===== src/rtl/bitmap_bound_alu.sv =====
// Margin and 2x-scale finder for a COLS x ROWS glyph bitmap fed as one column stream and two opposing row streams.
// Define BOUND_ALU_PACK_EN to add the 16-bit legacy packed result port.
module bitmap_bound_alu #(
  parameter  int COLS      = 24,
  parameter  int ROWS      = 64,
  parameter  int HSCALE_TH = 12,
  parameter  int VSCALE_TH = 32,
  localparam int CW        = $clog2(COLS + 1),
  localparam int RW        = $clog2(ROWS + 1)
) (
  input  logic            clk,
  input  logic            rst_n,
  input  logic            start,
  input  logic            col_valid,
  output logic            col_ready,
  input  logic [ROWS-1:0] col_data,
  input  logic            col_last,
  input  logic            top_valid,
  output logic            top_ready,
  input  logic [COLS-1:0] top_data,
  input  logic            bot_valid,
  output logic            bot_ready,
  input  logic [COLS-1:0] bot_data,
  output logic [CW-1:0]   lshift,
  output logic [CW-1:0]   rshift,
  output logic [RW-1:0]   ushift,
  output logic [RW-1:0]   dshift,
  output logic            hscale,
  output logic            vscale,
  output logic            empty,
  output logic            err,
  output logic            busy,
  output logic            done
`ifdef BOUND_ALU_PACK_EN
  ,
  output logic [15:0]     result
`endif
);

  localparam logic [CW-1:0] COL_LAST_IDX = CW'(COLS - 1);
  localparam logic [RW:0]   ROWS_W       = (RW+1)'(ROWS);
  localparam logic [RW:0]   ROWS_M2      = (RW+1)'(ROWS - 2);
  localparam logic [CW:0]   HTH          = (CW+1)'(HSCALE_TH);
  localparam logic [RW:0]   VTH          = (RW+1)'(VSCALE_TH);

  typedef enum logic [1:0] {IDLE, SCAN, DONE} state_t;

  state_t        state, state_nxt;

  logic [CW-1:0] col_cnt;
  logic [CW-1:0] lcnt;
  logic [CW-1:0] run;
  logic          lfound;
  logic          col_end;
  logic [RW-1:0] ucnt;
  logic [RW-1:0] dcnt;
  logic          tfound;
  logic          bfound;

  logic          scan;
  logic [RW:0]   row_sum;
  logic          col_acc, top_acc, bot_acc;
  logic          col_fin_beat;
  logic          rows_fin, all_fin;
  logic [CW-1:0] rsh_cur;
  logic [CW:0]   hsum;

  assign scan     = (state == SCAN);
  assign busy     = scan;
  assign done     = (state == DONE);
  assign row_sum  = {1'b0, ucnt} + {1'b0, dcnt};

  assign col_ready = scan && !col_end;
  assign top_ready = scan && !tfound && (row_sum < ROWS_W);
  // While the top stream is still searching, the bottom stream yields the last two rows
  // so the shared tie always resolves on the top side and the sum can never pass ROWS.
  assign bot_ready = scan && !bfound && (row_sum < ROWS_W) && (tfound || (row_sum < ROWS_M2));

  assign col_acc = col_valid && col_ready && !start;
  assign top_acc = top_valid && top_ready && !start;
  assign bot_acc = bot_valid && bot_ready && !start;

  assign col_fin_beat = col_last || (col_cnt == COL_LAST_IDX);
  assign rows_fin     = (tfound || (row_sum == ROWS_W)) && (bfound || (row_sum == ROWS_W));
  assign all_fin      = col_end && rows_fin;

  assign rsh_cur = lfound ? run : '0;
  assign hsum    = {1'b0, lcnt} + {1'b0, rsh_cur};

  always_ff @(posedge clk or negedge rst_n) begin
    if (!rst_n) state <= IDLE;
    else        state <= state_nxt;
  end

  always_comb begin
    state_nxt = state;
    if (start) begin
      state_nxt = SCAN;
    end else begin
      case (state)
        IDLE:    state_nxt = IDLE;
        SCAN:    if (all_fin) state_nxt = DONE;
        DONE:    state_nxt = DONE;
        default: state_nxt = IDLE;
      endcase
    end
  end

  always_ff @(posedge clk or negedge rst_n) begin
    if (!rst_n) begin
      col_cnt <= '0;
      lcnt    <= '0;
      run     <= '0;
      lfound  <= 1'b0;
      col_end <= 1'b0;
      ucnt    <= '0;
      dcnt    <= '0;
      tfound  <= 1'b0;
      bfound  <= 1'b0;
      err     <= 1'b0;
      lshift  <= '0;
      rshift  <= '0;
      ushift  <= '0;
      dshift  <= '0;
      hscale  <= 1'b0;
      vscale  <= 1'b0;
      empty   <= 1'b0;
    end else if (start) begin
      col_cnt <= '0;
      lcnt    <= '0;
      run     <= '0;
      lfound  <= 1'b0;
      col_end <= 1'b0;
      ucnt    <= '0;
      dcnt    <= '0;
      tfound  <= 1'b0;
      bfound  <= 1'b0;
      err     <= 1'b0;
      lshift  <= '0;
      rshift  <= '0;
      ushift  <= '0;
      dshift  <= '0;
      hscale  <= 1'b0;
      vscale  <= 1'b0;
      empty   <= 1'b0;
    end else if (scan) begin
      if (col_acc) begin
        col_cnt <= col_cnt + 1'b1;
        if (col_data == '0) begin
          run <= run + 1'b1;
          if (!lfound) lcnt <= lcnt + 1'b1;
        end else begin
          lfound <= 1'b1;
          run    <= '0;
        end
        if (col_fin_beat) begin
          col_end <= 1'b1;
          // A short frame and a missing col_last are both length errors.
          if (col_last != (col_cnt == COL_LAST_IDX)) err <= 1'b1;
        end
      end
      if (top_acc) begin
        if (top_data == '0) ucnt   <= ucnt + 1'b1;
        else                tfound <= 1'b1;
      end
      if (bot_acc) begin
        if (bot_data == '0) dcnt   <= dcnt + 1'b1;
        else                bfound <= 1'b1;
      end
      if (all_fin) begin
        lshift <= lcnt;
        rshift <= rsh_cur;
        ushift <= ucnt;
        dshift <= dcnt;
        hscale <= (hsum >= HTH);
        vscale <= (row_sum >= VTH);
        empty  <= !lfound || (row_sum == ROWS_W);
      end
    end
  end

`ifdef BOUND_ALU_PACK_EN
  assign result = done ? {3'b000, vscale, hscale, 6'(dshift), 5'(lshift)} : 16'h0000;
`endif

endmodule


===== config.mk =====
export PLATFORM = ihp-sg13g2
export DESIGN_NAME = bitmap_bound_alu
export DESIGN_NICKNAME = d
export VERILOG_FILES = /design/src/rtl/bitmap_bound_alu.sv
export SDC_FILE = /design/constraint.sdc
export NUM_CORES = 1
export LEC_CHECK = 0
export BUFFER_PORTS_ARGS = -buffer_cell sg13g2_buf_1
export CORE_MARGIN = 20
export CORE_UTILIZATION = 50
export CTS_CLUSTER_SIZE = 6
export DETAILED_ROUTE_END_ITERATION = 7
export GPL_TIMING_DRIVEN = 1
export PLACE_DENSITY = 0.79
export SYNTH_ARGS = -nofsm -noshare
export SYNTH_HDL_FRONTEND = slang
export SYNTH_SLANG_ARGS = --single-unit

===== constraint.sdc =====
create_clock -name clk -period 5 [get_ports clk]
set_input_delay 0.75 -clock clk [delete_from_list [all_inputs] [get_ports clk]]
set_output_delay 0.75 -clock clk [all_outputs]
set_load 0.01 [all_outputs]

==> metrics, run 1 <==
status complete, but fails checks; failing checks fanout limit; Final Max Tran Viols 0; worst skew pair latency 0.33 ns; CTS clock-pin slew for the worst setup and hold paths 0.03 ns; worst endpoint required time 4.25 ns; max-fanout violation count 1; flop-to-flop setup slack 2.81 ns; CTS Buffer Depth 2; fraction of layout cells with a size suffix above 1 4.35%; first-pass GRT wire length 25500 µm; r2r endpoint dshift[1]; sequential area share after synthesis 43.2%; Peak Freq 361 MHz; die extent in y 160 µm; clock sink count 63; Post-Route Skew 0.00464 ns; Synth warnings 1; Post-CTS Setup Inserts 0; combinational share of power 5.7%; Die ar. 25500 µm²; RR Startpoint ucnt[2]; worst-path fanout max 8; Syn Area/Cell 15.6 µm²; CP startpoint kind register; vias 3797; cts bufs inserted 17; Power Density 136 nW/µm²; hold path start err; min Tclk post-route 2.77 ns; 1st-iter DRT viols 217; final setup fails 0; Clock Root Buffer buf_4; Final Power 1.13 mW; largest net degree at the start of global routing 17; vias in the first global route 3867; synthesized instance count 459; drt wl/cell 26.6 µm; switching power 0.178 mW; TritonCTS clock tree built; Clk network pwr share 33.3%; 1st-pass router iterations 4; crit path DAT 2.02 ns; initial antenna violation count 0; Via density 6.12; maximum VDD drop 2.63 mV; Area growth, synth to finish 16.7%; GR Overflow Total 0; chip width 160 µm; distinct cell type count after synthesis 37; Cells on Worst Hold Path 2; Post-Syn Area 7150 µm²; LEAKAGE 364 nW; Crit Path Class register to primary output; H-tree depth 4; Starting Density 52.9%; Hold WC Path Type register to register; Worst R2R Path Depth 10; post-route ant nets 0; Worst-Margin Slew 0.466 ns; GP Congestion 0.690; Seq cells post-synth 63; Most used DFF post-synth dfrbpq_1; CTS Hold Bufs 0; setup_tns 0 ns; post-cts sizing count 0; Port Buffers 151; Rel. slew slack 81.4%; Flop pwr share 60.9%; FP Rows 30; MaxCap Viol Count 0; IO Pins 152; final WL 16500 µm; Final Cycle Share 55.4%; GRT Overall Usage 8.75%; Taps Inserted 0; RSZ-0062 raised after global routing false; core area 13500 µm²; Hold EP err; switching part of the total 15.7%; CP startpoint ucnt[2]; P_int 0.955 mW; DRC 0; Crit. End Element primary output; DP HPWL 13900 µm; Syn Nets 578; Final Net Count 740; final hold violations 0; diode count 0
==> placed cells by master, fill, tap and decap left out, types with 5 or more instances in the layout <==
cell type | netlist | layout
a21oi_1 | 36 | 36
buf_8 | 11 | 16
nand4_1 | 14 | 14
mux2_1 | 13 | 13
and2_1 | 13 | 13
o21ai_1 | 39 | 39
xnor2_1 | 11 | 11
and3_1 | 5 | 5
nor2_1 | 42 | 42
a21o_1 | 8 | 8
or2_1 | 6 | 6
nand2_1 | 23 | 23
dfrbpq_1 | 63 | 63
nand3_1 | 25 | 25
xor2_1 | 10 | 10
inv_1 | 14 | 15
nor3_1 | 13 | 13
buf_1 | 22 | 185
a22oi_1 | 6 | 6
nor2b_1 | 19 | 19
nor4_1 | 34 | 34
==> worst max-delay path: stages, from the launching register on <==
cell      delay [ns]
dfrbpq_1        0.19
buf_1           0.16
a22oi_1         0.14
nand2_1         0.08
a221oi_1        0.40
nor2_1          0.14
nor3_1          0.13
o21ai_1         0.23
a21oi_1         0.11
buf_1           0.13
==> Yosys cell counts, types with 8 or more instances <==
cell	number	area, µm²
nand4_1	14	152
nor4_1	34	370
nor2b_1	19	172
o21ai_1	39	354
mux2_1	13	236
a21o_1	8	102
dfrbpq_1	63	3090
buf_8	11	259
nand3_1	25	227
nor2_1	42	305
buf_1	22	160
nor3_1	13	118
xor2_1	10	145
a21oi_1	36	327
inv_1	14	76.2
xnor2_1	11	160
and2_1	13	118
nand2_1	23	167
==> worst max path at each step <==
stage,to,cells past startpoint
floorplan,lcnt[4],8
global placement,bot_ready,9
detailed placement,bot_ready,9
CTS,bot_ready,9
global route,bot_ready,9
finish,bot_ready,9
==> state kept, by name, summed over array words and instances, names as in the netlist <==
register / cells
dcnt: 7
ushift: 7
run: 5
lfound: 1
dshift: 7
bfound: 1
empty: 1
lcnt: 5
err: 1
rshift: 5
col_cnt: 5
ucnt: 7
col_end: 1
tfound: 1
state: 2
hscale: 1
lshift: 5
vscale: 1
==> power groups by stage <==
stage,Sequential [mW],Clock [mW],Combinational [mW]
global route,0.690,0.402,0.0720
floorplan,0.697,0,0.0298
finish,0.690,0.377,0.0650
CTS,0.690,0.384,0.0650
global placement,0.697,0,0.0626
detailed placement,0.697,0,0.0646
==> per-stage QoR <==
| stage | setup WS [ns] | utilization [%] | instance area, µm² | hold slack [ns] | instances |
|---|---|---|---|---|---|
| finish | 2.23 | 61.8 | 8340 | 0.284 | 620 |
| global route | 2.03 | 61.8 | 8340 | 0.305 | 620 |
| CTS | 2.24 | 61.8 | 8340 | 0.287 | 620 |
| detailed placement | 2.61 | 58.8 | 7940 | 0.278 | 602 |
| global placement | 2.67 | 58.8 | 7940 | 0.276 | 602 |
| floorplan | 3.03 | - | 7150 | 0.282 | 459 |
==> cell type report <==
cell class,instances,area [µm²]
multi-input combinational,339,3430
clock buffer,17,392
sequential,63,3090
fill,696,5160
clock inverter,1,5.44
inverter,15,83.5
timing repair buffer,185,1340
==> metal layers <==
| layer | wire length [µm] | vias up | GRT usage (%) |
|---|---|---|---|
| Metal5 | 3 | - | 0 |
| Metal2 | 7730 | 1714 | 19.9 |
| Metal1 | - | 1996 | - |
| Metal3 | 8350 | 85 | 15.5 |
| Metal4 | 384 | 2 | 0 |
==> kinds of logic (layout without fill, tap and decap cells) <==
family	count (synthesis)	after routing	synth area share (%)
compound gates	97	97	13.5
mux	13	13	3.30
flops	63	63	43.2
simple gates	208	208	26.9
buf+inv	57	218	8.84
xor+xnor	21	21	4.27
(Power assumes the default switching activity.)
==> run 2, diff against run 1 <==
CORE_UTILIZATION = 47   (was 50)
PLACE_DENSITY = 0.78   (was 0.79)
clock period = 2.3 ns   (was 5 ns; I/O delays follow)
==> metrics, run 2 (synthesis gave the netlist of run 1 again) <==
CP startpoint ucnt[0] (was ucnt[2]); H-tree depth 4 (unchanged); DRC 0 (unchanged); RR Startpoint ucnt[4] (was ucnt[2]); Final Cycle Share 90.1%; 1st-pass router iterations 5 (was 4); core area 14400 µm² (was 13500 µm²); Final Net Count 747 (was 740); Taps Inserted 0 (unchanged); P_int 2.08 mW (was 0.955 mW); Via density 6.18 (was 6.12); largest net degree at the start of global routing 17 (unchanged); WL Metal2 7820 µm (was 7730 µm); Flop pwr share 61.1% (was 60.9%); Clock Root Buffer buf_4 (unchanged); CTS clock-pin slew for the worst setup and hold paths 0.03 ns (about the same); Peak Freq 483 MHz; TritonCTS clock tree built (unchanged); FP Rows 31 (was 30); Starting Density 49.6% (was 52.9%); MaxCap Viol Count 0 (unchanged); Post-Route Skew 0.00376 ns (was 0.00464 ns); switching part of the total 15.5% (was 15.7%); most frequent cells in the layout buf_1, dfrbpq_1, nor2_1, o21ai_1, a21oi_1 (unchanged); GP Congestion 0.678 (was 0.690); Hold Worst Slack 0.281 ns (was 0.284 ns); failing checks fanout limit (unchanged); post-cts sizing count 0 (unchanged); clock sink count 63 (unchanged); final setup fails 0 (unchanged); Metal3 Wirelength 8250 µm (was 8350 µm); DP HPWL 13800 µm (was 13900 µm); GRT Overall Usage 8.63% (was 8.75%); max-fanout violation count 1 (unchanged); FILL cells 792 (was 696); RSZ-0062 raised after global routing false (unchanged); crit path DAT 1.73 ns (was 2.02 ns); IO Pins 152 (unchanged); vias in the first global route 3946 (was 3867); Clk network pwr share 33.1% (was 33.3%); Hold WC Path Type input pin to register (was register to register); first-pass GRT wire length 26200 µm (was 25500 µm); diode count 0 (unchanged); cts bufs inserted 17 (unchanged); GR Overflow Total 0 (unchanged); combinational share of power 5.8% (was 5.7%); worst skew pair latency 0.33 ns (about the same); setup_tns 0 ns (unchanged); switching power 0.380 mW (was 0.178 mW); Area growth, synth to finish 17.5% (was 16.7%); Power Density 293 nW/µm² (was 136 nW/µm²); Rel. slew slack 87.0% (was 81.4%); initial antenna violation count 0 (unchanged); CTS Buffer Depth 2 (unchanged); chip width 163 µm (was 160 µm); Finished Core Util 58.3% (was 61.8%); 1st-iter DRT viols 268 (was 217); Final Max Tran Viols 0 (unchanged); CP startpoint kind register (unchanged); status complete, but fails checks (unchanged); die extent in y 163 µm (was 160 µm); maximum VDD drop 7.96 mV (was 2.63 mV); most common cell after layout, fill and taps aside buf_1 (unchanged); Die ar. 26700 µm² (was 25500 µm²); post-route ant nets 0 (unchanged); final WL 16700 µm (was 16500 µm); Worst-Margin Slew 0.326 ns (was 0.466 ns); worst-path fanout max 8 (unchanged); hold path start bot_valid (was err); Crit Path Class register to primary output (unchanged); Final Power 2.46 mW (was 1.13 mW); Crit. End Element primary output (unchanged); final hold violations 0 (unchanged); Port Buffers 151 (unchanged); vias 3875 (was 3797); min Tclk post-route 2.07 ns; fraction of layout cells with a size suffix above 1 4.47% (was 4.35%); drt wl/cell 26.7 µm (was 26.6 µm); routed wl Metal4 652 µm (was 384 µm); LEAKAGE 413 nW (was 364 nW); worst endpoint required time 1.96 ns (was 4.25 ns)
## run 2: worst paths after layout
check                             to  slack [ns]  cells after the start
min in group asynchronous  rshift[1]        0.32                      1
hold / removal                bfound        0.28                      4
hold reg to reg                  err        0.28                      2
setup reg to reg           dshift[2]        0.33                     10
max in group asynchronous     run[3]        1.44                      3
setup / recovery           bot_ready        0.23                      9
## run 2: what timing repair did
| action | in CTS | in global routing |
|---|---|---|
| setup buffers | 0 | 5 |
| hold buffers | 0 | 0 |
| setup endpoints to repair | 0 | 2 |
## run 2: metrics by stage
step	area (µm²)	instances	setup slack, ns
CTS	8350	622	0.0264
detailed placement	7950	604	0.290
finish	8400	627	0.228
global placement	7950	604	0.386
global route	8400	627	0.0676
floorplan	7150	459	0.704
## run 2: power by group through the flow
| stage | Combinational (mW) | Clock, mW | Sequential [mW] |
|---|---|---|---|
| final | 0.143 | 0.812 | 1.50 |
| after detailed placement | 0.142 | 0 | 1.52 |
| after global routing | 0.159 | 0.872 | 1.50 |
| after global placement | 0.136 | 0 | 1.51 |
| after floorplan | 0.0648 | 0 | 1.51 |
| after CTS | 0.143 | 0.828 | 1.50 |
## run 2: critical path: stages, from the launching register on
cell	delay, ns
dfrbpq_1	0.25
a21o_1	0.16
a221oi_1	0.24
nor3_2	0.09
nor4_1	0.16
o21ai_1	0.13
o21ai_1	0.07
buf_4	0.13
a21oi_1	0.06
buf_1	0.10
## run 2: metal layers
layer / part of all wire [%] / track usage, % / vias to the layer above
Metal1: - / - / 2003
Metal2: 47 / 20.1 / 1742
Metal3: 49 / 14.8 / 128
Metal4: 3.9 / 0.241 / 2
Metal5: 0.030 / 0 / -
## run 2: final cells by class
cell class              count  area, µm²  share of cell area, %
multi-input cells         339       3430                   40.8
flip-flops and latches     63       3090                   36.8
repair buffers            192       1400                   16.7
clock buffers              17        392                   4.67
inverters                  15       83.5                  0.994
clock inverters             1       5.44                 0.0648
==> run 3, diff against run 2 <==
BUFFER_PORTS_ARGS = -buffer_cell sg13g2_buf_2   (was -buffer_cell sg13g2_buf_1)
==> metrics, run 3 (synthesis gave the netlist of run 1 again) <==
crit path DAT 1.75 ns (was 1.73 ns); DRC 0 (unchanged); CTS clock-pin slew for the worst setup and hold paths 0.03 ns (about the same); Starting Density 49.6% (unchanged); failing checks fanout limit (unchanged); final hold violations 0 (unchanged); Area growth, synth to finish 21.6% (was 17.5%); Clock Root Buffer buf_4 (unchanged); Post-Route Skew 0.00342 ns (was 0.00376 ns); Taps Inserted 0 (unchanged); Final Max Tran Viols 0 (unchanged); IO Pins 152 (unchanged); CP startpoint dcnt[0] (was ucnt[0]); RSZ-0062 raised after global routing false (unchanged); Via density 6.16 (was 6.18); worst-path fanout max 8 (unchanged); Hold WC Path Type input pin to async pin (was input pin to register); final setup fails 0 (unchanged); LEAKAGE 399 nW (was 413 nW); Place WS 0.328 ns (was 0.290 ns); FP Rows 31 (unchanged); worst skew pair latency 0.33 ns (about the same); MaxCap Viol Count 0 (unchanged); drt wl/cell 27.2 µm (was 26.7 µm); fraction of layout cells with a size suffix above 1 28.6% (was 4.47%); status complete, but fails checks (unchanged); CTS Buffer Depth 2 (unchanged); 1st-pass router iterations 4 (was 5); chip width 163 µm (unchanged); vias in the first global route 3906 (was 3946); Die ar. 26700 µm² (unchanged); die extent in y 163 µm (unchanged); largest net degree at the start of global routing 17 (unchanged); most frequent cells in the layout buf_2, dfrbpq_1, nor2_1, buf_1, o21ai_1 (was buf_1, dfrbpq_1, nor2_1, o21ai_1, a21oi_1); cts bufs inserted 17 (unchanged); GRT Overall Usage 8.77% (was 8.63%); core area 14400 µm² (unchanged); fin worst setup slack 0.203 ns (was 0.228 ns); GR Overflow Total 0 (unchanged); Final Cycle Share 91.2% (was 90.1%); Final Net Count 749 (was 747); DP HPWL 14200 µm (was 13800 µm); GP Congestion 0.671 (was 0.678); CP startpoint kind register (unchanged); Power Density 287 nW/µm² (was 293 nW/µm²); Worst-Margin Slew 0.281 ns (was 0.326 ns); maximum VDD drop 4.35 mV (was 7.96 mV); vias 3873 (was 3875); setup_tns 0 ns (unchanged); 1st-iter DRT viols 190 (was 268); Crit. End Element primary output (unchanged); TritonCTS clock tree built (unchanged); worst endpoint required time 1.96 ns (about the same); RR Startpoint ucnt[0] (was ucnt[4]); post-route ant nets 0 (unchanged); max-fanout violation count 1 (unchanged); first-pass GRT wire length 26200 µm (about the same); Crit Path Class register to primary output (unchanged); H-tree depth 4 (unchanged); initial antenna violation count 0 (unchanged); clock sink count 63 (unchanged); min Tclk post-route 2.10 ns (was 2.07 ns); Rel. slew slack 88.8% (was 87.0%); Peak Freq 477 MHz (was 483 MHz); Port Buffers 151 (unchanged); most common cell after layout, fill and taps aside buf_2 (was buf_1); diode count 0 (unchanged); final WL 17100 µm (was 16700 µm)
==> run 3: metrics by stage <==
step / std cells / utilization (%) / total power, mW / hold WS (ns) / instance area [µm²]
final: 629 / 60.3 / 2.49 / 0.273 / 8690
after global placement: 606 / 57.2 / 1.67 / 0.275 / 8240
after detailed placement: 606 / 57.2 / 1.68 / 0.284 / 8240
after floorplan: 459 / - / 1.58 / 0.282 / 7150
after global routing: 629 / 60.3 / 2.56 / 0.256 / 8690
after CTS: 624 / 60.0 / 2.50 / 0.255 / 8640
==> run 3: power by group <==
part | total (mW) | internal, mW | switching [mW]
logic | 0.165 | 0.0801 | 0.0849
registers | 1.50 | 1.49 | 0.00761
clock network | 0.823 | 0.524 | 0.299
total | 2.49 | 2.10 | 0.391
==> run 3: layer usage <==
metal | vias to the layer above | track usage (%) | routed length, µm
Metal2 | 1745 | 19.7 | 7970
Metal5 | - | 0 | 0
Metal3 | 117 | 15.8 | 8760
Metal1 | 2011 | - | -
Metal4 | 0 | 0 | 408
==> run 3: critical path, stage by stage (launching register included) <==
cell and delay [ns]:
dfrbpq_1 0.23, a21o_1 0.17, a221oi_1 0.24, nor3_2 0.09, nor4_1 0.18, o21ai_1 0.15
o21ai_1 0.07, buf_4 0.13, a21oi_1 0.06, buf_2 0.10
==> run 3: layout make-up <==
class	count	area (µm²)
inverters	15	83.5
clock buffers	17	392
repair buffers	194	1690
flip-flops and latches	63	3090
multi-input cells	339	3430
clock inverters	1	5.44
fillers	797	5710
==> run 3: timing repair <==
action	4_1_cts	5_1_grt
gates resized for setup	0	0
setup buffers	0	5
hold buffers	0	0
setup endpoints to repair	0	1
==> run 3: path summary, 6_finish.rpt <==
path	cells after the start	endpoint	slack [ns]
setup / recovery	9	bot_ready	0.20
hold / removal	1	hscale	0.27
hold reg to reg	2	err	0.29
setup reg to reg	12	rshift[2]	0.35
min in group clk	4	rshift[3]	0.27
max in group asynchronous	3	dcnt[2]	1.48
